This run uses the ASAP7 PDK with modified .lib files. The gates' delay, capacitance and power values were changed, so the results differ from those of the original ASAP7. The other PDK files (.lef, .gds, wire RC) are unchanged.

**config.mk**
```make
export PLATFORM = asap7
export DESIGN_NAME = clk_div_multi
export DESIGN_NICKNAME = d
export VERILOG_FILES = /design/src/rtl/clk_div_pkg.sv /design/src/rtl/clk_div_ch.sv /design/src/rtl/clk_div_multi.sv
export SDC_FILE = /design/constraint.sdc
export NUM_CORES = 1
export LEC_CHECK = 0
export BC_NLDM_LIB_FILES = /design/modified/asap7sc7p5t_AO_RVT_FF_nldm_211120.lib /design/modified/asap7sc7p5t_INVBUF_RVT_FF_nldm_220122.lib /design/modified/asap7sc7p5t_OA_RVT_FF_nldm_211120.lib /design/modified/asap7sc7p5t_SIMPLE_RVT_FF_nldm_211120.lib /design/modified/asap7sc7p5t_SEQ_RVT_FF_nldm_220123.lib
export BUFFER_PORTS_ARGS = -buffer_cell BUFx2_ASAP7_75t_R
export CAP_MARGIN = 20
export CORE_UTILIZATION = 57
export CORNER = BC
export CTS_CLUSTER_SIZE = 8
export DETAILED_ROUTE_END_ITERATION = 8
export PLACE_DENSITY = 0.9
export SLEW_MARGIN = 20
export SYNTH_ARGS = -nofsm -noshare
export SYNTH_HDL_FRONTEND = slang
export SYNTH_SLANG_ARGS = --single-unit
```
**constraint.sdc**
```tcl
# times in ps, capacitances in fF
create_clock -name clk1_s -period 460 [get_ports clk1_s]
set_clock_uncertainty 15 [all_clocks]
set_input_delay 92 -clock clk1_s [delete_from_list [all_inputs] [get_ports clk1_s]]
set_output_delay 92 -clock clk1_s [all_outputs]
set_load 2 [all_outputs]
```
**src/rtl/clk_div_pkg.sv**
```systemverilog
// Shared defaults and helpers for the multi-channel clock divider.
package clk_div_pkg;

  localparam int CW_DEF      = 27;
  localparam int DEF_DIV_DEF = 100000000;

  // Channel-select width; a single channel still gets one select bit.
  function automatic int ch_w(input int n);
    return (n > 1) ? $clog2(n) : 1;
  endfunction

endpackage

```
**src/rtl/clk_div_ch.sv**
```systemverilog
// One divider channel: counter, active/shadow divisor, tick and square wave.
module clk_div_ch #(
  parameter int CW      = 27,
  parameter int DEF_DIV = 100000000
) (
  input  logic          clk1_s,
  input  logic          rst,
  input  logic          en_i,
  input  logic          ld_i,
  input  logic [CW-1:0] ld_div_i,
  output logic          tick_o,
  output logic          clk_o,
  output logic          pend_o
);

  logic [CW-1:0] cnt_q, cnt_d;
  logic [CW-1:0] div_q, div_d;
  logic [CW-1:0] shd_q, shd_d;
  logic          pend_q, pend_d;
  logic          tick_q, tick_d;
  logic          clk_q, clk_d;
  logic [CW-1:0] eff;
  logic          term;

  // A zero divisor behaves as divide-by-one.
  assign eff  = (div_q == '0) ? CW'(1) : div_q;
  // ">=" also catches a counter stranded above a shrunken divisor.
  assign term = en_i && (cnt_q >= eff - CW'(1));

  always_comb begin
    cnt_d  = cnt_q;
    div_d  = div_q;
    shd_d  = shd_q;
    pend_d = pend_q;
    clk_d  = clk_q;
    tick_d = 1'b0;
    if (en_i) begin
      if (term) begin
        cnt_d  = '0;
        tick_d = 1'b1;
        clk_d  = ~clk_q;
        if (pend_q) begin
          div_d  = shd_q;
          pend_d = 1'b0;
        end
      end else begin
        cnt_d = cnt_q + CW'(1);
      end
    end
    // A load landing on a terminal edge waits for the next one.
    if (ld_i) begin
      shd_d  = ld_div_i;
      pend_d = 1'b1;
    end
  end

  always_ff @(posedge clk1_s) begin
    if (rst) begin
      cnt_q  <= '0;
      div_q  <= CW'(DEF_DIV);
      shd_q  <= CW'(DEF_DIV);
      pend_q <= 1'b0;
      tick_q <= 1'b0;
      clk_q  <= 1'b0;
    end else begin
      cnt_q  <= cnt_d;
      div_q  <= div_d;
      shd_q  <= shd_d;
      pend_q <= pend_d;
      tick_q <= tick_d;
      clk_q  <= clk_d;
    end
  end

  assign tick_o = tick_q;
  assign clk_o  = clk_q;
  assign pend_o = pend_q;

endmodule

```
**src/rtl/clk_div_multi.sv**
```systemverilog
// Multi-channel programmable clock divider: load decode plus
// one clk_div_ch per channel.
module clk_div_multi
  import clk_div_pkg::*;
#(
  parameter int NCH     = 4,
  parameter int CW      = CW_DEF,
  parameter int DEF_DIV = DEF_DIV_DEF
) (
  input  logic                  clk1_s,
  input  logic                  rst,
  input  logic [NCH-1:0]        en,
  input  logic                  ld_vld,
  input  logic [ch_w(NCH)-1:0]  ld_ch,
  input  logic [CW-1:0]         ld_div,
  output logic                  ld_rdy,
  output logic [NCH-1:0]        tick,
  output logic [NCH-1:0]        clk,
  output logic [NCH-1:0]        pend
);

  localparam int CHW = ch_w(NCH);

  assign ld_rdy = 1'b1;

  // Out-of-range selects match no channel and are dropped.
  for (genvar g = 0; g < NCH; g++) begin : g_ch
    logic hit;
    assign hit = ld_vld && (ld_ch == CHW'(g));

    clk_div_ch #(
      .CW      (CW),
      .DEF_DIV (DEF_DIV)
    ) u_ch (
      .clk1_s   (clk1_s),
      .rst      (rst),
      .en_i     (en[g]),
      .ld_i     (hit),
      .ld_div_i (ld_div),
      .tick_o   (tick[g]),
      .clk_o    (clk[g]),
      .pend_o   (pend[g])
    );
  end

endmodule

```
**asap7_excerpts/config.mk**
```make
# Excerpt of asap7/config.mk
# A value set with ?= is a default, which the design's own settings replace.
export DONT_USE_CELLS          = *x1p*_ASAP7* *xp*_ASAP7*
export DONT_USE_CELLS          += SDF* ICG*
export PLACE_DENSITY ?= 0.60
export MIN_ROUTING_LAYER       ?= M2
export MIN_CLK_ROUTING_LAYER   ?= M4
export MAX_ROUTING_LAYER       ?= M7
```
**asap7_excerpts/tech.lef**
```lef
# Excerpt of asap7/lef/asap7_tech_1x_201209.lef
LAYER M2
  TYPE ROUTING ;
  DIRECTION HORIZONTAL ;
  WIDTH 0.018 ;
  PITCH 0.045 0.036 ;
END M2
LAYER M3
  TYPE ROUTING ;
  DIRECTION VERTICAL ;
  PITCH 0.036 ;
  WIDTH 0.018 ;
END M3
LAYER M4
  TYPE ROUTING ;
  DIRECTION HORIZONTAL ;
  PITCH 0.048 ;
  WIDTH 0.024 ;
END M4
LAYER M5
  TYPE ROUTING ;
  DIRECTION VERTICAL ;
  PITCH 0.048 ;
  WIDTH 0.024 ;
END M5
LAYER M6
  TYPE ROUTING ;
  DIRECTION HORIZONTAL ;
  PITCH 0.064 ;
  WIDTH 0.032 ;
END M6
LAYER M7
  TYPE ROUTING ;
  DIRECTION VERTICAL ;
  PITCH 0.064 ;
  WIDTH 0.032 ;
  TYPE ROUTING ;
  DIRECTION VERTICAL ;
END M7
# Excerpt of asap7/lef/asap7sc7p5t_28_R_1x_220121a.lef
SITE asap7sc7p5t
  CLASS CORE ;
  SIZE 0.054 BY 0.270 ;
END asap7sc7p5t
```
**asap7_excerpts/setRC.tcl**
```tcl
# Excerpt of asap7/setRC.tcl
# kohm/um and fF/um, for estimates until the routed wires are extracted.
set_layer_rc -layer M2 -resistance 4.62311E-02 -capacitance 1.84542E-01
set_layer_rc -layer M3 -resistance 3.63251E-02 -capacitance 1.53955E-01
set_layer_rc -layer M4 -resistance 2.03083E-02 -capacitance 1.89434E-01
set_layer_rc -layer M5 -resistance 1.93005E-02 -capacitance 1.71593E-01
set_layer_rc -layer M6 -resistance 1.18619E-02 -capacitance 1.76146E-01
set_layer_rc -layer M7 -resistance 1.25311E-02 -capacitance 1.47030E-01
set_wire_rc -signal -resistance 3.23151E-02 -capacitance 1.73323E-01
set_wire_rc -clock -resistance 5.13971E-02 -capacitance 1.44549E-01
```
**asap7_excerpts/modified/cells.lib**
```liberty
/* modified .lib (not the original values) */
/* Excerpt of the modified library that the flow read. It holds, for a selection of cell families,
   the type with the most instances after synthesis of run 1. Some cells of the worst setup path
   after synthesis of run 1 are included. Delay tables are given for some arcs of that path, cut to
   the rows and columns near its slews and loads. The other tables are samples, cut to their first
   index points. Units and nominal conditions, the same in each file, are given once. Everything
   else is left out. */
/* /design/modified/asap7sc7p5t_AO_RVT_FF_nldm_211120.lib (modified) */
library (asap7sc7p5t_AO_RVT_FF_nldm_211120) {
  delay_model : table_lookup;
  capacitive_load_unit (1,ff);
  leakage_power_unit : "1pW";
  time_unit : "1ps";
  voltage_unit : "1V";
  nom_voltage : 0.77;
  lu_table_template (delay_template_7x7_x1) {
    variable_1 : input_net_transition;
    variable_2 : total_output_net_capacitance;
  }
  cell (AO21x1_ASAP7_75t_R) {
    area : 0.08748;
    leakage_power () {
      value : 123.023;
    }
    pin (Y) {
      direction : output;
      function : "(A1 * A2) + (B)";
      timing () {
        related_pin : "A1";
        timing_sense : positive_unate;
        timing_type : combinational;
        cell_rise (delay_template_7x7_x1) {
          index_1 ("5, 10");
          index_2 ("0.72, 1.44, 2.88");
          values ( \
            "14.3974, 17.0535, 21.8108", \
            "15.4226, 18.0829, 22.834" \
          );
        }
      }
    }
    pin (A1) {
      direction : input;
      capacitance : 0.582808;
    }
    pin (A2) {
      direction : input;
      capacitance : 0.596123;
    }
    pin (B) {
      direction : input;
      capacitance : 0.596395;
    }
  }
}
/* /design/modified/asap7sc7p5t_INVBUF_RVT_FF_nldm_220122.lib (modified) */
library (asap7sc7p5t_INVBUF_RVT_FF_nldm_211120) {
  lu_table_template (delay_template_7x7_x1) {
    variable_1 : input_net_transition;
    variable_2 : total_output_net_capacitance;
  }
  cell (BUFx2_ASAP7_75t_R) {
    area : 0.0729;
    leakage_power () {
      value : 235.712;
    }
    pin (Y) {
      direction : output;
      function : "A";
      timing () {
        related_pin : "A";
        timing_sense : positive_unate;
        timing_type : combinational;
        cell_rise (delay_template_7x7_x1) {
          index_1 ("5, 10, 20");
          index_2 ("2.88, 5.76, 11.52, 23.04");
          values ( \
            "13.3283, 16.9373, 23.7661, 37.1904", \
            "14.6801, 18.2912, 25.1188, 38.5394", \
            "17.0722, 20.6742, 27.5008, 40.9309" \
          );
        }
      }
    }
    pin (A) {
      direction : input;
      capacitance : 0.623205;
    }
  }
  cell (INVx1_ASAP7_75t_R) {
    area : 0.04374;
    leakage_power () {
      value : 79.9097;
    }
    pin (Y) {
      direction : output;
      function : "!A";
      timing () {
        related_pin : "A";
        timing_sense : negative_unate;
        timing_type : combinational;
        cell_fall (delay_template_7x7_x1) {
          index_1 ("20, 40");
          index_2 ("1.44, 2.88, 5.76");
          values ( \
            "10.8714, 15.364, 22.7366", \
            "13.9279, 20.0029, 29.1574" \
          );
        }
      }
    }
    pin (A) {
      direction : input;
      capacitance : 0.663205;
    }
  }
}
/* /design/modified/asap7sc7p5t_OA_RVT_FF_nldm_211120.lib (modified) */
library (asap7sc7p5t_OA_RVT_FF_nldm_211120) {
  lu_table_template (delay_template_7x7_x1) {
    variable_1 : input_net_transition;
    variable_2 : total_output_net_capacitance;
  }
  power_lut_template (power_template_7x7_x1) {
    variable_1 : input_transition_time;
    variable_2 : total_output_net_capacitance;
  }
  cell (OA211x2_ASAP7_75t_R) {
    area : 0.11664;
    leakage_power () {
      value : 172.496;
    }
    pin (Y) {
      direction : output;
      function : "(A1 * B * C) + (A2 * B * C)";
      timing () {
        related_pin : "A1";
        timing_sense : positive_unate;
        timing_type : combinational;
        cell_rise (delay_template_7x7_x1) {
          index_1 ("5, 10");
          index_2 ("1.44, 2.88");
          values ( \
            "15.2936, 17.5724", \
            "16.4152, 18.6183" \
          );
        }
      }
      internal_power () {
        related_pin : "C";
        when : "(!A1 * A2 * B)";
        rise_power (power_template_7x7_x1) {
          index_1 ("5, 10, 20");
          index_2 ("1.44, 2.88, 5.76");
          values ( \
            "0.328945, 0.337544, 0.350779", \
            "0.325894, 0.334202, 0.347552", \
            "0.322108, 0.329127, 0.33322" \
          );
        }
      }
    }
    pin (A1) {
      direction : input;
      capacitance : 0.432933;
    }
    pin (A2) {
      direction : input;
      capacitance : 0.456335;
    }
    pin (B) {
      direction : input;
      capacitance : 0.349614;
    }
    pin (C) {
      direction : input;
      capacitance : 0.357809;
    }
  }
}
/* /design/modified/asap7sc7p5t_SIMPLE_RVT_FF_nldm_211120.lib (modified) */
library (asap7sc7p5t_SIMPLE_RVT_FF_nldm_250407) {
  lu_table_template (delay_template_7x7) {
    variable_1 : input_net_transition;
    variable_2 : total_output_net_capacitance;
  }
  power_lut_template (power_template_7x7) {
    variable_1 : input_transition_time;
    variable_2 : total_output_net_capacitance;
  }
  cell (AND2x2_ASAP7_75t_R) {
    area : 0.08748;
    pin (Y) {
      direction : output;
      function : "(A * B)";
      timing () {
        related_pin : "B";
        timing_sense : positive_unate;
        timing_type : combinational;
        cell_rise (delay_template_7x7) {
          index_1 ("5, 10, 20");
          index_2 ("1.44, 2.88");
          values ( \
            "11.4966, 13.4806", \
            "12.6458, 14.6212", \
            "14.7525, 16.7268" \
          );
        }
      }
    }
    pin (A) {
      direction : input;
      capacitance : 0.678632;
    }
    pin (B) {
      direction : input;
      capacitance : 0.692413;
    }
  }
  cell (AND3x1_ASAP7_75t_R) {
    area : 0.08748;
    cell_leakage_power : 112.844;
    leakage_power () {
      value : 112.844;
    }
    pin (Y) {
      direction : output;
      function : "(A * B * C)";
    }
    pin (A) {
      direction : input;
      capacitance : 0.783986;
    }
    pin (B) {
      direction : input;
      capacitance : 0.734936;
    }
    pin (C) {
      direction : input;
      capacitance : 0.7745;
    }
  }
  cell (MAJx2_ASAP7_75t_R) {
    area : 0.13122;
    cell_leakage_power : 191.955;
    leakage_power () {
      value : 191.955;
    }
    pin (Y) {
      direction : output;
      function : "(A * B) + (A * C) + (B * C)";
      timing () {
        related_pin : "A";
        timing_sense : positive_unate;
        timing_type : combinational;
        cell_rise (delay_template_7x7) {
          index_1 ("5, 10, 20");
          index_2 ("1.44, 2.88");
          values ( \
            "11.5546, 13.3423", \
            "12.5588, 14.3437", \
            "14.5453, 16.3249" \
          );
        }
      }
    }
    pin (A) {
      direction : input;
      capacitance : 0.580878;
    }
    pin (B) {
      direction : input;
      capacitance : 1.10062;
    }
    pin (C) {
      direction : input;
      capacitance : 0.947813;
    }
  }
  cell (NAND2x1_ASAP7_75t_R) {
    area : 0.08748;
    cell_leakage_power : 110.264;
    leakage_power () {
      value : 110.264;
    }
    pin (Y) {
      direction : output;
      function : "(!A) + (!B)";
      timing () {
        related_pin : "A";
        timing_sense : negative_unate;
        timing_type : combinational;
        cell_rise (delay_template_7x7) {
          index_1 ("5, 10");
          index_2 ("0.72, 1.44");
          values ( \
            "5.73866, 7.22033", \
            "6.95155, 8.44207" \
          );
        }
      }
      internal_power () {
        related_pin : "B";
        rise_power (power_template_7x7) {
          index_1 ("5, 10");
          index_2 ("0.72, 1.44");
          values ( \
            "0.424747, 0.464386", \
            "0.387394, 0.421785" \
          );
        }
      }
    }
    pin (A) {
      direction : input;
      capacitance : 1.13293;
    }
    pin (B) {
      direction : input;
      capacitance : 1.13458;
    }
  }
  cell (NOR2x1_ASAP7_75t_R) {
    area : 0.08748;
    cell_leakage_power : 69.7268;
    leakage_power () {
      value : 69.7268;
    }
    pin (Y) {
      direction : output;
      function : "(!A * !B)";
      timing () {
        related_pin : "A";
        timing_sense : negative_unate;
        timing_type : combinational;
        cell_rise (delay_template_7x7) {
          index_1 ("5, 10");
          index_2 ("0.72, 1.44");
          values ( \
            "8.51189, 10.8817", \
            "10.0408, 12.4863" \
          );
        }
      }
    }
    pin (A) {
      direction : input;
      capacitance : 1.01318;
    }
    pin (B) {
      direction : input;
      capacitance : 1.0269;
    }
  }
  cell (OR2x2_ASAP7_75t_R) {
    area : 0.08748;
    cell_leakage_power : 187.966;
    leakage_power () {
      value : 187.966;
    }
    pin (Y) {
      direction : output;
      function : "(A) + (B)";
    }
    pin (A) {
      direction : input;
      capacitance : 0.493742;
    }
    pin (B) {
      direction : input;
      capacitance : 0.491956;
    }
  }
  cell (OR4x1_ASAP7_75t_R) {
    area : 0.10206;
    pin (Y) {
      direction : output;
      function : "(A) + (B) + (C) + (D)";
      timing () {
        related_pin : "D";
        timing_sense : positive_unate;
        timing_type : combinational;
        cell_fall (delay_template_7x7) {
          index_1 ("10, 20, 40, 80");
          index_2 ("1.44, 2.88, 5.76");
          values ( \
            "27.9821, 32.496, 40.102", \
            "29.4356, 33.9493, 41.5415", \
            "31.7759, 36.3547, 44.0117", \
            "35.1209, 39.8141, 47.6364" \
          );
        }
      }
    }
    pin (A) {
      direction : input;
      capacitance : 0.56496;
    }
    pin (B) {
      direction : input;
      capacitance : 0.527735;
    }
    pin (C) {
      direction : input;
      capacitance : 0.526607;
    }
    pin (D) {
      direction : input;
      capacitance : 0.542181;
    }
  }
  cell (OR5x1_ASAP7_75t_R) {
    area : 0.11664;
    pin (Y) {
      direction : output;
      function : "(A) + (B) + (C) + (D) + (E)";
      timing () {
        related_pin : "A";
        timing_sense : positive_unate;
        timing_type : combinational;
        cell_fall (delay_template_7x7) {
          index_1 ("10, 20");
          index_2 ("2.88, 5.76");
          values ( \
            "32.7866, 40.9514", \
            "35.1847, 43.3456" \
          );
        }
      }
      timing () {
        related_pin : "D";
        timing_sense : positive_unate;
        timing_type : combinational;
        cell_fall (delay_template_7x7) {
          index_1 ("10, 20, 40");
          index_2 ("2.88, 5.76");
          values ( \
            "38.6584, 46.8219", \
            "40.2427, 48.4077", \
            "42.9761, 51.1486" \
          );
        }
      }
    }
    pin (A) {
      direction : input;
      capacitance : 0.487912;
    }
    pin (B) {
      direction : input;
      capacitance : 0.449331;
    }
    pin (C) {
      direction : input;
      capacitance : 0.447608;
    }
    pin (D) {
      direction : input;
      capacitance : 0.447957;
    }
    pin (E) {
      direction : input;
      capacitance : 0.483018;
    }
  }
  cell (TIEHIx1_ASAP7_75t_R) {
    area : 0.04374;
    cell_leakage_power : 1.21943;
    leakage_power () {
      value : 1.21943;
    }
    pin (H) {
      direction : output;
      function : "1";
    }
  }
  cell (XNOR2x2_ASAP7_75t_R) {
    area : 0.16038;
    cell_leakage_power : 344.234;
    leakage_power () {
      value : 344.234;
    }
    pin (Y) {
      direction : output;
      function : "(A * B) + (!A * !B)";
    }
    pin (A) {
      direction : input;
      capacitance : 1.03895;
    }
    pin (B) {
      direction : input;
      capacitance : 0.973766;
    }
  }
  cell (XOR2x2_ASAP7_75t_R) {
    area : 0.16038;
    pin (Y) {
      direction : output;
      function : "(A * !B) + (!A * B)";
      timing () {
        related_pin : "B";
        timing_sense : non_unate;
        timing_type : combinational;
        cell_rise (delay_template_7x7) {
          index_1 ("10, 20, 40");
          index_2 ("1.44, 2.88, 5.76");
          values ( \
            "32.248, 35.5826, 41.2584", \
            "36.0074, 39.3391, 45.0178", \
            "41.632, 44.9489, 50.6202" \
          );
        }
      }
    }
    pin (A) {
      direction : input;
      capacitance : 0.955993;
    }
    pin (B) {
      direction : input;
      capacitance : 1.03847;
    }
  }
}
/* /design/modified/asap7sc7p5t_SEQ_RVT_FF_nldm_220123.lib (modified) */
library (asap7sc7p5t_SEQ_RVT_FF_nldm_220123) {
  lu_table_template (delay_template_7x7) {
    variable_1 : input_net_transition;
    variable_2 : total_output_net_capacitance;
  }
  power_lut_template (passive_power_template_7x1) {
    variable_1 : input_transition_time;
  }
  cell (DFFHQNx1_ASAP7_75t_R) {
    area : 0.2916;
    leakage_power () {
      value : 217.005;
    }
    pin (QN) {
      direction : output;
      function : "IQN";
      timing () {
        related_pin : "CLK";
        timing_sense : non_unate;
        timing_type : rising_edge;
        cell_rise (delay_template_7x7) {
          index_1 ("5, 10");
          index_2 ("0.72, 1.44");
          values ( \
            "35.4426, 38.9405", \
            "37.0942, 40.5503" \
          );
        }
      }
    }
    pin (CLK) {
      direction : input;
      capacitance : 0.443708;
      internal_power () {
        when : "(!D * !QN)";
        fall_power (passive_power_template_7x1) {
          index_1 ("5, 10");
          values ( \
            "1.1314, 1.12227" \
          );
        }
      }
    }
    pin (D) {
      direction : input;
      capacitance : 0.528147;
    }
    ff (IQN,IQNN) {
      clocked_on : "CLK";
      next_state : "!D";
    }
  }
}
```
Results with the modified .lib:
Use of the excerpt's cells after synthesis of run 1:

Instances and area
* DFFHQNx1: count 336, total area 97.978 um2
* NAND2x1: count 271, total area 23.707 um2
* BUFx2: count 251, total area 18.298 um2
* INVx1: count 171, total area 7.480 um2
* AND3x1: count 167, total area 14.609 um2
* OA211x2: count 163, total area 19.012 um2
* AND2x2: count 115, total area 10.060 um2
* AO21x1: count 112, total area 9.798 um2
* XNOR2x2: count 108, total area 17.321 um2
* OR2x2: count 95, total area 8.311 um2
* OR4x1: count 44, total area 4.491 um2
* XOR2x2: count 29, total area 4.651 um2
* NOR2x1: count 28, total area 2.449 um2
* OR5x1: count 20, total area 2.333 um2
* MAJx2: count 9, total area 1.181 um2
* TIEHIx1: count 1, total area 0.044 um2
* other types (30): count 498, total area 64.983 um2
* all cells: count 2418, total area 306.705 um2

Slew, load and delay along the worst setup path after synthesis of run 1:

OpenSTA, ideal clock, no wires.

* path type: input-to-reg
* input arrival: 92.0 ps

Arc by arc
* BUFx2: timing arc A->Y, transitions rise->rise, input slew 0.0 ps, load capacitance 6.82 fF, cell delay 16.8 ps
* INVx1: timing arc A->Y, transitions rise->fall, input slew 20.3 ps, load capacitance 2.59 fF, cell delay 14.5 ps
* OR5x1: timing arc A->Y, transitions fall->fall, input slew 18.2 ps, load capacitance 3.45 fF, cell delay 36.4 ps
* OR4x1: timing arc D->Y, transitions fall->fall, input slew 24.5 ps, load capacitance 4.16 fF, cell delay 37.9 ps
* OR5x1: timing arc D->Y, transitions fall->fall, input slew 26.1 ps, load capacitance 2.89 fF, cell delay 41.1 ps
* OR4x1: timing arc D->Y, transitions fall->fall, input slew 22.0 ps, load capacitance 2.40 fF, cell delay 32.7 ps
* OR4x1: timing arc D->Y, transitions fall->fall, input slew 18.2 ps, load capacitance 2.40 fF, cell delay 32.2 ps
* OR4x1: timing arc D->Y, transitions fall->fall, input slew 18.0 ps, load capacitance 2.90 fF, cell delay 33.7 ps
* OR3x1: timing arc C->Y, transitions fall->fall, input slew 20.4 ps, load capacitance 2.90 fF, cell delay 28.1 ps
* OR3x1: timing arc C->Y, transitions fall->fall, input slew 18.9 ps, load capacitance 1.75 fF, cell delay 24.6 ps
* XOR2x2: timing arc B->Y, transitions fall->rise, input slew 13.6 ps, load capacitance 0.69 fF, cell delay 31.9 ps
* AND2x2: timing arc B->Y, transitions rise->rise, input slew 9.1 ps, load capacitance 0.53 fF, cell delay 11.2 ps

* data arrival time: 433.0 ps
* data required time: 429.4 ps
* slack: -3.6 ps

Results with the modified .lib:
==> metrics.txt, run 1 <==
CTS Buf Count=between 40 and 50; Max-slew headroom=38.96%; synthesized area=306.7 um2; hold depth=2; filler instances=2233; # diodes=0; DIE AREA=634.8 um2; setup ws final=19.45 ps; ys async rst share=0%; Seq/Total Area, Yosys=a little under a third; Final Hold Viols=0; fmax=approximately 2.3 GHz; share of cells above drive strength 1=34.82%; capture point of the worst reg-to-reg path=g_ch[1].u_ch.div_q[11]$_SDFFE_PP0P_; fin nets=2324; core footprint=531.7 um2; Iter 0 DRT Violations=649; unrepaired setup endpoints after global routing=false; Routability Congestion=0.5815; Switching Share=roughly 14%; Slew @ Worst Pin=around 200 ps; post-layout util=59.18%; Flop pwr share=46.2%; routed via count=20670; hold_buf cts=0; CP endpoint kind=register; first-pass GRT wire length=9195 um; vias in the first global route=19200; Max rail drop VDD=5.925 mV; critical-path maximum fanout=27; CTS tree=built; Worst Setup SP=g_ch[1].u_ch.div_q[17]$_SDFFE_PP0P_; Syn-to-layout area delta=2.586%; Cells after Synth=2418; NetSw=0.0005451 W; M2 WL=1977 um; I/O pins=49; Final period util=95.77%; Clk pin slew, worst setup/hold paths=7 ps; WS Path Type=register to register; root buf cell=BUFx8; row count=85; register bit total from synthesis=about 340; clock latency on the worst-skew pair=69 ps; initial core utilization=57.69%; DR vias/cell=8.407; # setup viols final=0; reg2reg setup slack=19 ps; Die H=25.20 um; Clock Sinks=336; Max-Cap Viols=0; HPWL Detailed=slightly above 4000 um; r2r startpoint=g_ch[1].u_ch.div_q[17]$_SDFFE_PP0P_; routed wl M4=~620 um; drt drc=0; overall power=0.003866 W; wire length on M3=2999 um; first-pass detailed-route iteration total=4; crit path time final=440.6 ps; largest net degree at the start of global routing=slightly below 90; GR Util All Layers=a little over a tenth; Hold EP=g_ch[3].u_ch.div_q[13]$_SDFFE_PP1P_; Logic pwr share=under 10%; Pleak=385.2 nW; pre-CTS setup slack=11.15 ps; Final Slew Violations=0; Post-CTS Setup Repair Bufs=0; Routed WL=5742 um; crit start category=register; Netlist cell types=46; H-Tree Level Count=2; IO Port Bufs=47; synth warn=1; synthesized area per cell=0.1268 um2; CTS resizes=0; clock power share=50.4%; CP Data Required Time=499 ps; Hold Slack=29.82 ps; antenna viol nets, final=0; Die W=~25 um; final setup TNS=0 ps; CP Data Arrival Time=480 ps; P_int=0.003320 W; global route total overflow=0; depth of the worst register-to-register path=13; status=finished clean; Multi-input gate area=about 180 um2; Min-Delay Path Class=register to register; Hold Crit Start=g_ch[3].u_ch.shd_q[13]$_SDFFE_PP1P_; register area=97.98 um2; top_reg_cell synth=DFFHQNx1; Routed wire per std cell=2.335 um; syn_nets=2454; PD cells=12290 nW/um2; CTS Buffer Depth=3
## worst max-delay path: stages, from the launching register on
cell and delay (ps):
DFFHQNx1 59, AND4x1 25, AND4x1 40, AOI211x1 25, BUFx3 26, AND4x1 21, XNOR2x2 34, AOI221x1 15
AO32x1 32, AOI21x1 15, AO21x1 24, AO21x1 20, BUFx3 27, AOI211x1 31
## power by group through the flow
stage,registers [W],clock network (W),logic (W)
after floorplan,0.00182,0,0.000124
after global placement,0.00182,0,0.000127
after detailed placement,0.00182,0,0.000129
after CTS,0.00179,0.00195,0.000129
after global routing,0.00178,0.00200,0.000135
final,0.00179,0.00195,0.000130
## flip-flops by register name, summed over array words and instances (netlist names)
register          flops
g_ch.u_ch.pend_o      4
g_ch.u_ch.cnt_q     108
g_ch.u_ch.clk_o       4
g_ch.u_ch.tick_o      4
g_ch.u_ch.shd_q     108
g_ch.u_ch.div_q     108
## how the worst max path moves through the flow
stage               slack [ps]                                   to  depth (start not counted)
finish                      19  g_ch[1].u_ch.div_q[11]$_SDFFE_PP0P_                         13
global route                11  g_ch[1].u_ch.div_q[12]$_SDFFE_PP0P_                         13
CTS                         28  g_ch[1].u_ch.div_q[11]$_SDFFE_PP0P_                         13
detailed placement          11  g_ch[3].u_ch.cnt_q[26]$_SDFFE_PP0P_                         12
global placement            16  g_ch[3].u_ch.cnt_q[26]$_SDFFE_PP0P_                         12
floorplan                    1  g_ch[2].u_ch.cnt_q[26]$_SDFFE_PP0P_                         12
## Yosys cell counts (5+ instances only)
| library cell | n | share of area (%) |
|---|---|---|
| AOI21x1 | 66 | 2.5 |
| BUFx3 | 9 | 0.26 |
| OAI22x1 | 11 | 0.52 |
| AO221x1 | 11 | 0.52 |
| INVx1 | 171 | 2.4 |
| NOR2x1 | 28 | 0.80 |
| AO31x2 | 7 | 0.53 |
| OA211x2 | 163 | 6.2 |
| AO211x2 | 35 | 2.7 |
| OA222x2 | 5 | 0.29 |
| OA21x2 | 57 | 1.9 |
| OR2x2 | 95 | 2.7 |
| AO22x1 | 11 | 0.47 |
| AND4x1 | 56 | 1.9 |
| OR3x1 | 63 | 1.8 |
| BUFx2 | 251 | 6.0 |
| AND5x1 | 22 | 0.84 |
| OR3x2 | 5 | 0.17 |
| AO32x1 | 6 | 0.23 |
| XOR2x2 | 29 | 1.5 |
| NAND3x1 | 18 | 0.94 |
| AO21x1 | 112 | 3.2 |
| OA22x2 | 11 | 0.52 |
| DFFHQNx1 | 336 | 32 |
| OAI21x1 | 37 | 1.4 |
| OR5x1 | 20 | 0.76 |
| AOI22x1 | 7 | 0.33 |
| AND2x2 | 115 | 3.3 |
| OA31x2 | 12 | 0.86 |
| NAND2x1 | 271 | 7.7 |
| AND3x1 | 167 | 4.8 |
| MAJx2 | 9 | 0.39 |
| AOI211x1 | 29 | 1.7 |
| OR4x1 | 44 | 1.5 |
| NOR3x1 | 5 | 0.26 |
| XNOR2x2 | 108 | 5.6 |
## placed cells by master, fill, tap and decap left out, types with 28 or more instances in the layout
cell / instances
DFFHQNx1: 336
NAND2x1: 271
INVx1: 169
AND3x1: 167
OA211x2: 163
AND2x2: 115
AO21x1: 112
XNOR2x2: 108
OR2x2: 95
AOI21x1: 66
OR3x1: 63
OA21x2: 57
AND4x1: 56
BUFx2: 47
OR4x1: 44
BUFx16f: 43
OAI21x1: 37
AO211x2: 35
AOI211x1: 29
XOR2x2: 29
NOR2x1: 28
## per-layer routing
layer  vias up  GRT usage [%]  part of all wire, %
M1        8094              -                    -
M2       11260          23.30                   34
M3        1160          23.15                   52
M4         152          2.861                   11
M5           2          2.376                  2.6
M6           0              0                    0
M7           -              0                    0
## layout make-up
class / instances / share of cell area [%]
multi-input combinational: 1649 / 57.86
sequential: 336 / 31.14
clock buffer: 48 / 4.662
inverter: 172 / 2.410
timing repair buffer: 81 / 2.164
tap: 170 / 1.576
clock inverter: 2 / 0.1715
tie: 1 / 0.01390
## logic make-up (layout without fill, tap and decap cells)
| logic type | after synthesis | count (layout) | synth area share [%] |
|---|---|---|---|
| AOI/OAI and AO/OA | 585 | 585 | 24.08 |
| xor gates and xnor gates | 137 | 137 | 7.164 |
| adders and majority gates | 9 | 9 | 0.3851 |
| buffers and inverters | 432 | 303 | 8.680 |
| DFF | 336 | 336 | 31.95 |
| other | 1 | 1 | 0.01426 |
| and+or+nand+nor | 918 | 918 | 27.73 |
## per-stage QoR
stage,cells,cell area (um2)
CTS,2459,314.6
global placement,2409,299.4
finish,2459,314.6
floorplan,2418,306.7
global route,2459,314.6
detailed placement,2409,299.4
Note: power is estimated with default switching activity, not from simulation.
==> inputs of run 2 (changes only) <==
--- a/config.mk
+++ b/config.mk
@@ -7,11 +7,13 @@
 export LEC_CHECK = 0
 export BC_NLDM_LIB_FILES = /design/modified/asap7sc7p5t_AO_RVT_FF_nldm_211120.lib /design/modified/asap7sc7p5t_INVBUF_RVT_FF_nldm_220122.lib /design/modified/asap7sc7p5t_OA_RVT_FF_nldm_211120.lib /design/modified/asap7sc7p5t_SIMPLE_RVT_FF_nldm_211120.lib /design/modified/asap7sc7p5t_SEQ_RVT_FF_nldm_220123.lib
 export BUFFER_PORTS_ARGS = -buffer_cell BUFx2_ASAP7_75t_R
-export CAP_MARGIN = 20
+export CAP_MARGIN = 5
 export CORE_UTILIZATION = 57
 export CORNER = BC
+export CTS_CLUSTER_DIAMETER = 5
 export CTS_CLUSTER_SIZE = 8
 export DETAILED_ROUTE_END_ITERATION = 8
+export MAX_ROUTING_LAYER = M5
 export PLACE_DENSITY = 0.9
 export SLEW_MARGIN = 20
 export SYNTH_ARGS = -nofsm -noshare
Results with the modified .lib:
==> run 2 against run 1 <==
  * Sequential power about the same
  * Final cell count increased by 1.1%
  * Routed wire length increased by 0.82%
  * First-iteration DRC count decreased by 12%
  * Maximum frequency decreased by 1.1%
  * Clock-buffer cell count increased by 15
  * Worst setup slack got worse by 4.9 ps
  * Critical endpoint is now g_ch[1].u_ch.div_q[12]$_SDFFE_PP0P_
==> metrics.txt, run 2 (synthesized netlist as in run 1, its figures left out) <==
root buf cell=BUFx8 (unchanged); Routability Congestion=0.6401 (was 0.5815); drt drc=0 (unchanged); critical-path maximum fanout=27 (unchanged); IO Port Bufs=47 (unchanged); unrepaired setup endpoints after global routing=false (unchanged); CTS Buffer Depth=3 (unchanged); Routed WL=5789 um (was 5742 um); status=finished clean (unchanged); Post-DP Area=300.0 um2 (was 299.4 um2); CTS Buf Count=52 (was 47); Max rail drop VDD=5.013 mV (was 5.925 mV); GR Util All Layers=14.00% (was 10.69%); row count=85 (unchanged); biggest regs=g_ch.u_ch.cnt_q (108), g_ch.u_ch.div_q (108), g_ch.u_ch.shd_q (108) (unchanged); largest net degree at the start of global routing=94 (was 87); CTS resizes=0 (unchanged); fin nets=2335 (was 2324); Min-Delay Path Class=primary input to register (was register to register); CP endpoint kind=register (unchanged); CP Data Arrival Time=487 ps (was 480 ps); Iter 0 DRT Violations=573 (was 649); I/O pins=49 (unchanged); Max-slew headroom=40.61% (was 38.96%); first-pass GRT wire length=9289 um (was 9195 um); # setup viols final=0 (unchanged); core footprint=531.7 um2 (unchanged); hold_buf cts=0 (unchanged); Clk pin slew, worst setup/hold paths=7 ps (about the same); antenna viol nets, final=0 (unchanged); fmax=2.245 GHz (was 2.270 GHz); Pleak=394.9 nW (was 385.2 nW); HPWL Detailed=4146 um (was 4097 um); final setup TNS=0 ps (unchanged); DIE AREA=634.8 um2 (unchanged); global route total overflow=0 (unchanged); Max-Cap Viols=0 (unchanged); CTS tree=built (unchanged); vias in the first global route=19370 (was 19200); clock latency on the worst-skew pair=71 ps (was 69 ps); Final Hold Viols=0 (unchanged); Routed wire per std cell=2.329 um (was 2.335 um); most frequent cells in the layout=DFFHQNx1, NAND2x1, INVx1 (unchanged); Syn-to-layout area delta=3.855% (was 2.586%); routed via count=20810 (was 20670); crit path time final=445.4 ps (was 440.6 ps); Final Slew Violations=0 (unchanged); DR vias/cell=8.370 (was 8.407); Die W=25.20 um (unchanged); crit start category=register (unchanged); CP Data Required Time=501 ps (was 499 ps); H-Tree Level Count=2 (unchanged); first-pass detailed-route iteration total=4 (unchanged); Post-CTS Setup Repair Bufs=0 (unchanged); initial core utilization=57.69% (unchanged); commonest non-fill, non-tap cell in the layout=DFFHQNx1 (unchanged); Clock Sinks=336 (unchanged); Slew @ Worst Pin=190.0 ps (was 195.3 ps); WS Path Type=register to register (unchanged); PD cells=13110 nW/um2 (was 12290 nW/um2); Final period util=96.83% (was 95.77%); share of cells above drive strength 1=35.58% (was 34.82%); Die H=25.20 um (unchanged); Finished Cell Area=318.5 um2 (was 314.6 um2); # diodes=0 (unchanged)
run 2: cell types whose count changed in the layout (fill, tap and decap cells not counted), sizes merged:
cell and change:
BUF +21, INV +5, CKINVDC +1
run 2: final timing paths:
path	from	end	slack [ps]	cells past startpoint
worst max-delay path	g_ch[1].u_ch.div_q[2]$_SDFFE_PP0P_	g_ch[1].u_ch.div_q[12]$_SDFFE_PP0P_	15	13
worst min-delay path	ld_div[2]	g_ch[2].u_ch.shd_q[2]$_SDFFE_PP0P_	27	2
worst max register to register	g_ch[1].u_ch.div_q[2]$_SDFFE_PP0P_	g_ch[1].u_ch.div_q[12]$_SDFFE_PP0P_	15	13
worst min register to register	g_ch[0].u_ch.cnt_q[5]$_SDFFE_PP0P_	g_ch[0].u_ch.cnt_q[6]$_SDFFE_PP0P_	28	2
run 2: metal layers:
layer / up-vias / part of all wire (%) / GRT usage (%) / wire [um]
M1: 8132 / - / - / -
M2: 11440 / 35 / 24.09 / 2029
M3: 1090 / 53 / 23.58 / 3065
M4: 144 / 9.6 / 2.105 / 556
M5: 0 / 2.4 / 2.092 / 138
M6: 0 / 0 / - / 0
M7: - / 0 / - / 0
run 2: critical path: stages, from the launching register on:
cell and delay [ps]:
DFFHQNx1 49, AND4x1 34, AND3x1 36, AOI211x1 26
BUFx3 24, AND4x1 22, XNOR2x2 34, AOI221x1 16
AO32x1 33, AOI21x1 15, AO21x1 24, AO21x1 20
BUFx3 27, AOI211x1 33
run 2: report_power, final:
| group | switching [W] | internal, W |
|---|---|---|
| Clock | 0.000518 | 0.00174 |
| Sequential | 0.0000177 | 0.00177 |
| Combinational | 0.0000623 | 0.0000677 |
| Total | 0.000598 | 0.00358 |
run 2: through the flow:
stage | hold slack, ps | setup WS (ps) | power (W) | cells | util (%)
detailed placement | 30.64 | 11.45 | 0.001948 | 2415 | 56.42
global route | 24.61 | 5.131 | 0.004233 | 2486 | 59.91
global placement | 29.51 | 16.06 | 0.001946 | 2415 | 56.42
finish | 27.39 | 14.59 | 0.004175 | 2486 | 59.91
CTS | 23.33 | 23.00 | 0.004179 | 2486 | 59.91
floorplan | 28.15 | 1.394 | 0.001941 | 2418 | -
run 2: final cells by class:
class | count | area (um2)
Multi-Input combinational cell | 1649 | 182.1
Fill cell | 2346 | 213.1
Tap cell | 170 | 4.957
Clock inverter | 8 | 1.327
Inverter | 172 | 7.582
Tie cell | 1 | 0.04374
Timing Repair Buffer | 87 | 7.334
Sequential cell | 336 | 97.98
Clock buffer | 63 | 17.25
==> inputs of run 3 (changes only) <==
--- a/config.mk
+++ b/config.mk
@@ -8,6 +8,7 @@
 export BC_NLDM_LIB_FILES = /design/modified/asap7sc7p5t_AO_RVT_FF_nldm_211120.lib /design/modified/asap7sc7p5t_INVBUF_RVT_FF_nldm_220122.lib /design/modified/asap7sc7p5t_OA_RVT_FF_nldm_211120.lib /design/modified/asap7sc7p5t_SIMPLE_RVT_FF_nldm_211120.lib /design/modified/asap7sc7p5t_SEQ_RVT_FF_nldm_220123.lib
 export BUFFER_PORTS_ARGS = -buffer_cell BUFx2_ASAP7_75t_R
 export CAP_MARGIN = 5
+export CORE_ASPECT_RATIO = 0.7
 export CORE_UTILIZATION = 57
 export CORNER = BC
 export CTS_CLUSTER_DIAMETER = 5
Results with the modified .lib:
==> run 3 against run 2 <==
  * Sequential share of layout area is 0.078 points higher
  * Register-to-register slack better by 3 ps
  * Maximum frequency is 0.74% higher
  * Power is 1.3% lower
  * Clock-buffer cell count is 6 lower
  * First-iteration DRC count is 30% higher
  * Highest routed layer unchanged
==> metrics.txt, run 3 (synthesized netlist as in run 1, its figures left out) <==
Max-slew headroom=34.42% (was 40.61%); capture point of the worst reg-to-reg path=g_ch[1].u_ch.div_q[25]$_SDFFE_PP0P_ (was g_ch[1].u_ch.div_q[12]$_SDFFE_PP0P_); largest net degree at the start of global routing=110 (was 94); share of cells above drive strength 1=35.27% (was 35.58%); first-pass detailed-route iteration total=4 (unchanged); CTS Buffer Depth=3 (unchanged); routed via count=21020 (was 20810); final instance count without filler cells=2483 (was 2486); unrepaired setup endpoints after global routing=false (unchanged); Syn-to-layout area delta=3.594% (was 3.855%); crit path time final=442.2 ps (was 445.4 ps); GR peak layer=M2 (unchanged); Pleak=392.1 nW (was 394.9 nW); hold depth=2 (unchanged); GR Util M4=2.993% (was 2.105%); Post-CTS Setup Repair Bufs=0 (unchanged); Slew @ Worst Pin=209.9 ps (was 190.0 ps); Hold Slack=28.19 ps (was 27.39 ps); DR vias/cell=8.466 (was 8.370); crit start category=register (unchanged); # diodes=0 (unchanged); IO Port Bufs=47 (unchanged); Min-Delay Path Class=register to register (was primary input to register); Final period util=96.12% (was 96.83%); CTS resizes=0 (unchanged); Hold EP=g_ch[1].u_ch.div_q[7]$_SDFFE_PP0P_ (was g_ch[2].u_ch.shd_q[2]$_SDFFE_PP0P_); Clock Sinks=336 (unchanged); initial core utilization=57.87% (was 57.69%); core footprint=530.0 um2 (was 531.7 um2); Final Hold Viols=0 (unchanged); commonest non-fill, non-tap cell in the layout=DFFHQNx1 (unchanged); CTS tree=built (unchanged); CTS Buf Count=50 (was 52); CP Data Required Time=502 ps (was 501 ps); fmax=2.262 GHz (was 2.245 GHz); Routed wire per std cell=2.383 um (was 2.329 um); Clk pin slew, worst setup/hold paths=7 ps (about the same); first-pass GRT wire length=9440 um (was 9289 um); Routed WL=5917 um (was 5789 um); DIE AREA=636.4 um2 (was 634.8 um2); r2r startpoint=g_ch[1].u_ch.div_q[17]$_SDFFE_PP0P_ (was g_ch[1].u_ch.div_q[2]$_SDFFE_PP0P_); hold_buf cts=0 (unchanged); CP Data Arrival Time=485 ps (was 487 ps); H-Tree Level Count=2 (unchanged); vias in the first global route=19370 (about the same); PD cells=12980 nW/um2 (was 13110 nW/um2); clock latency on the worst-skew pair=68 ps (was 71 ps); Die W=29.73 um (was 25.20 um); GR Util All Layers=14.29% (was 14.00%); Die H=21.41 um (was 25.20 um); Max rail drop VDD=5.980 mV (was 5.013 mV); HPWL Detailed=4266 um (was 4146 um); Iter 0 DRT Violations=745 (was 573); Routability Congestion=0.6607 (was 0.6401); critical-path maximum fanout=27 (unchanged); final setup TNS=0 ps (unchanged); Hold Crit Start=g_ch[1].u_ch.shd_q[7]$_SDFFE_PP0P_ (was ld_div[2]); root buf cell=BUFx8 (unchanged); Final Slew Violations=0 (unchanged); Max-Cap Viols=0 (unchanged); antenna viol nets, final=0 (unchanged); global route total overflow=0 (unchanged); reg2reg setup slack=18 ps (was 15 ps); WS Path Type=register to register (unchanged); fin nets=2331 (was 2335); # setup viols final=0 (unchanged); status=finished clean (unchanged); most frequent cells in the layout=DFFHQNx1, NAND2x1, INVx1 (unchanged); row count=71 (was 85); grt M3 use=21.47% (was 23.58%); depth of the worst register-to-register path=13 (unchanged); grt M2 use=27.20% (was 24.09%); drt drc=0 (unchanged); cell count after placement=2421 (was 2415); biggest regs=g_ch.u_ch.cnt_q (108), g_ch.u_ch.div_q (108), g_ch.u_ch.shd_q (108) (unchanged); pre-CTS setup slack=16.70 ps (was 11.45 ps); CP endpoint kind=register (unchanged); I/O pins=49 (unchanged); setup ws final=17.84 ps (was 14.59 ps)
[run 3: changes by cell type in the layout (fill, tap and decap cells not counted), sizes merged]
cell | before | now
INV | 178 | 175
BUF | 150 | 142
[run 3: final cells by class]
class / count / area [um2]
Clock buffer: 57 / 16.72
Clock inverter: 5 / 1.166
Fill cell: 2238 / 212.3
Inverter: 172 / 7.582
Multi-Input combinational cell: 1649 / 182.1
Sequential cell: 336 / 97.98
Tap cell: 178 / 5.190
Tie cell: 1 / 0.04374
Timing Repair Buffer: 85 / 6.984
[run 3: stage by stage]
| stage | util (%) | total power [W] | cell area (um2) |
|---|---|---|---|
| 2_1_floorplan | - | 0.001941 | 306.7 |
| 3_3_place_gp | 56.57 | 0.001944 | 299.8 |
| 3_5_place_dp | 56.57 | 0.001946 | 299.8 |
| 4_1_cts | 59.95 | 0.004125 | 317.7 |
| 5_1_grt | 59.95 | 0.004178 | 317.7 |
| 6_report | 59.95 | 0.004123 | 317.7 |
[run 3: where the power goes]
group	leakage, nW	internal [W]	total, W	switching, W
Clock	47.1	0.00170	0.00221	0.000509
Combinational	271	0.0000663	0.000129	0.0000622
Sequential	74.1	0.00177	0.00178	0.0000176
Total	392	0.00353	0.00412	0.000589
[run 3: how the worst max path moves through the flow]
stage                                         from                             endpoint  slack [ps]
5_1_grt        g_ch[1].u_ch.div_q[17]$_SDFFE_PP0P_   g_ch[1].u_ch.div_q[0]$_SDFFE_PP0P_           8
2_1_floorplan                                en[2]  g_ch[2].u_ch.cnt_q[26]$_SDFFE_PP0P_           1
4_1_cts        g_ch[1].u_ch.div_q[17]$_SDFFE_PP0P_   g_ch[1].u_ch.div_q[1]$_SDFFE_PP0P_          29
6_report       g_ch[1].u_ch.div_q[17]$_SDFFE_PP0P_  g_ch[1].u_ch.div_q[25]$_SDFFE_PP0P_          18
3_5_place_dp                                 en[2]  g_ch[2].u_ch.cnt_q[26]$_SDFFE_PP0P_          17
3_3_place_gp                                 en[2]  g_ch[2].u_ch.cnt_q[26]$_SDFFE_PP0P_          21
[run 3: layer usage]
layer / wire, um / vias up
M1: - / 8117
M2: 2212 / 11420
M3: 2797 / 1361
M4: 809 / 123
M5: 97 / 0
M6: 0 / 0
M7: 0 / -
[run 3: critical path, cell delays in order (launching register included)]
cell and delay, ps:
DFFHQNx1 60, AND4x1 26, AND4x1 39, AOI211x1 22
BUFx3 26, AND4x1 21, XNOR2x2 34, AOI221x1 16
AO32x1 34, AOI21x1 16, AO21x1 23, AO21x1 20
BUFx3 27, AOI211x1 31
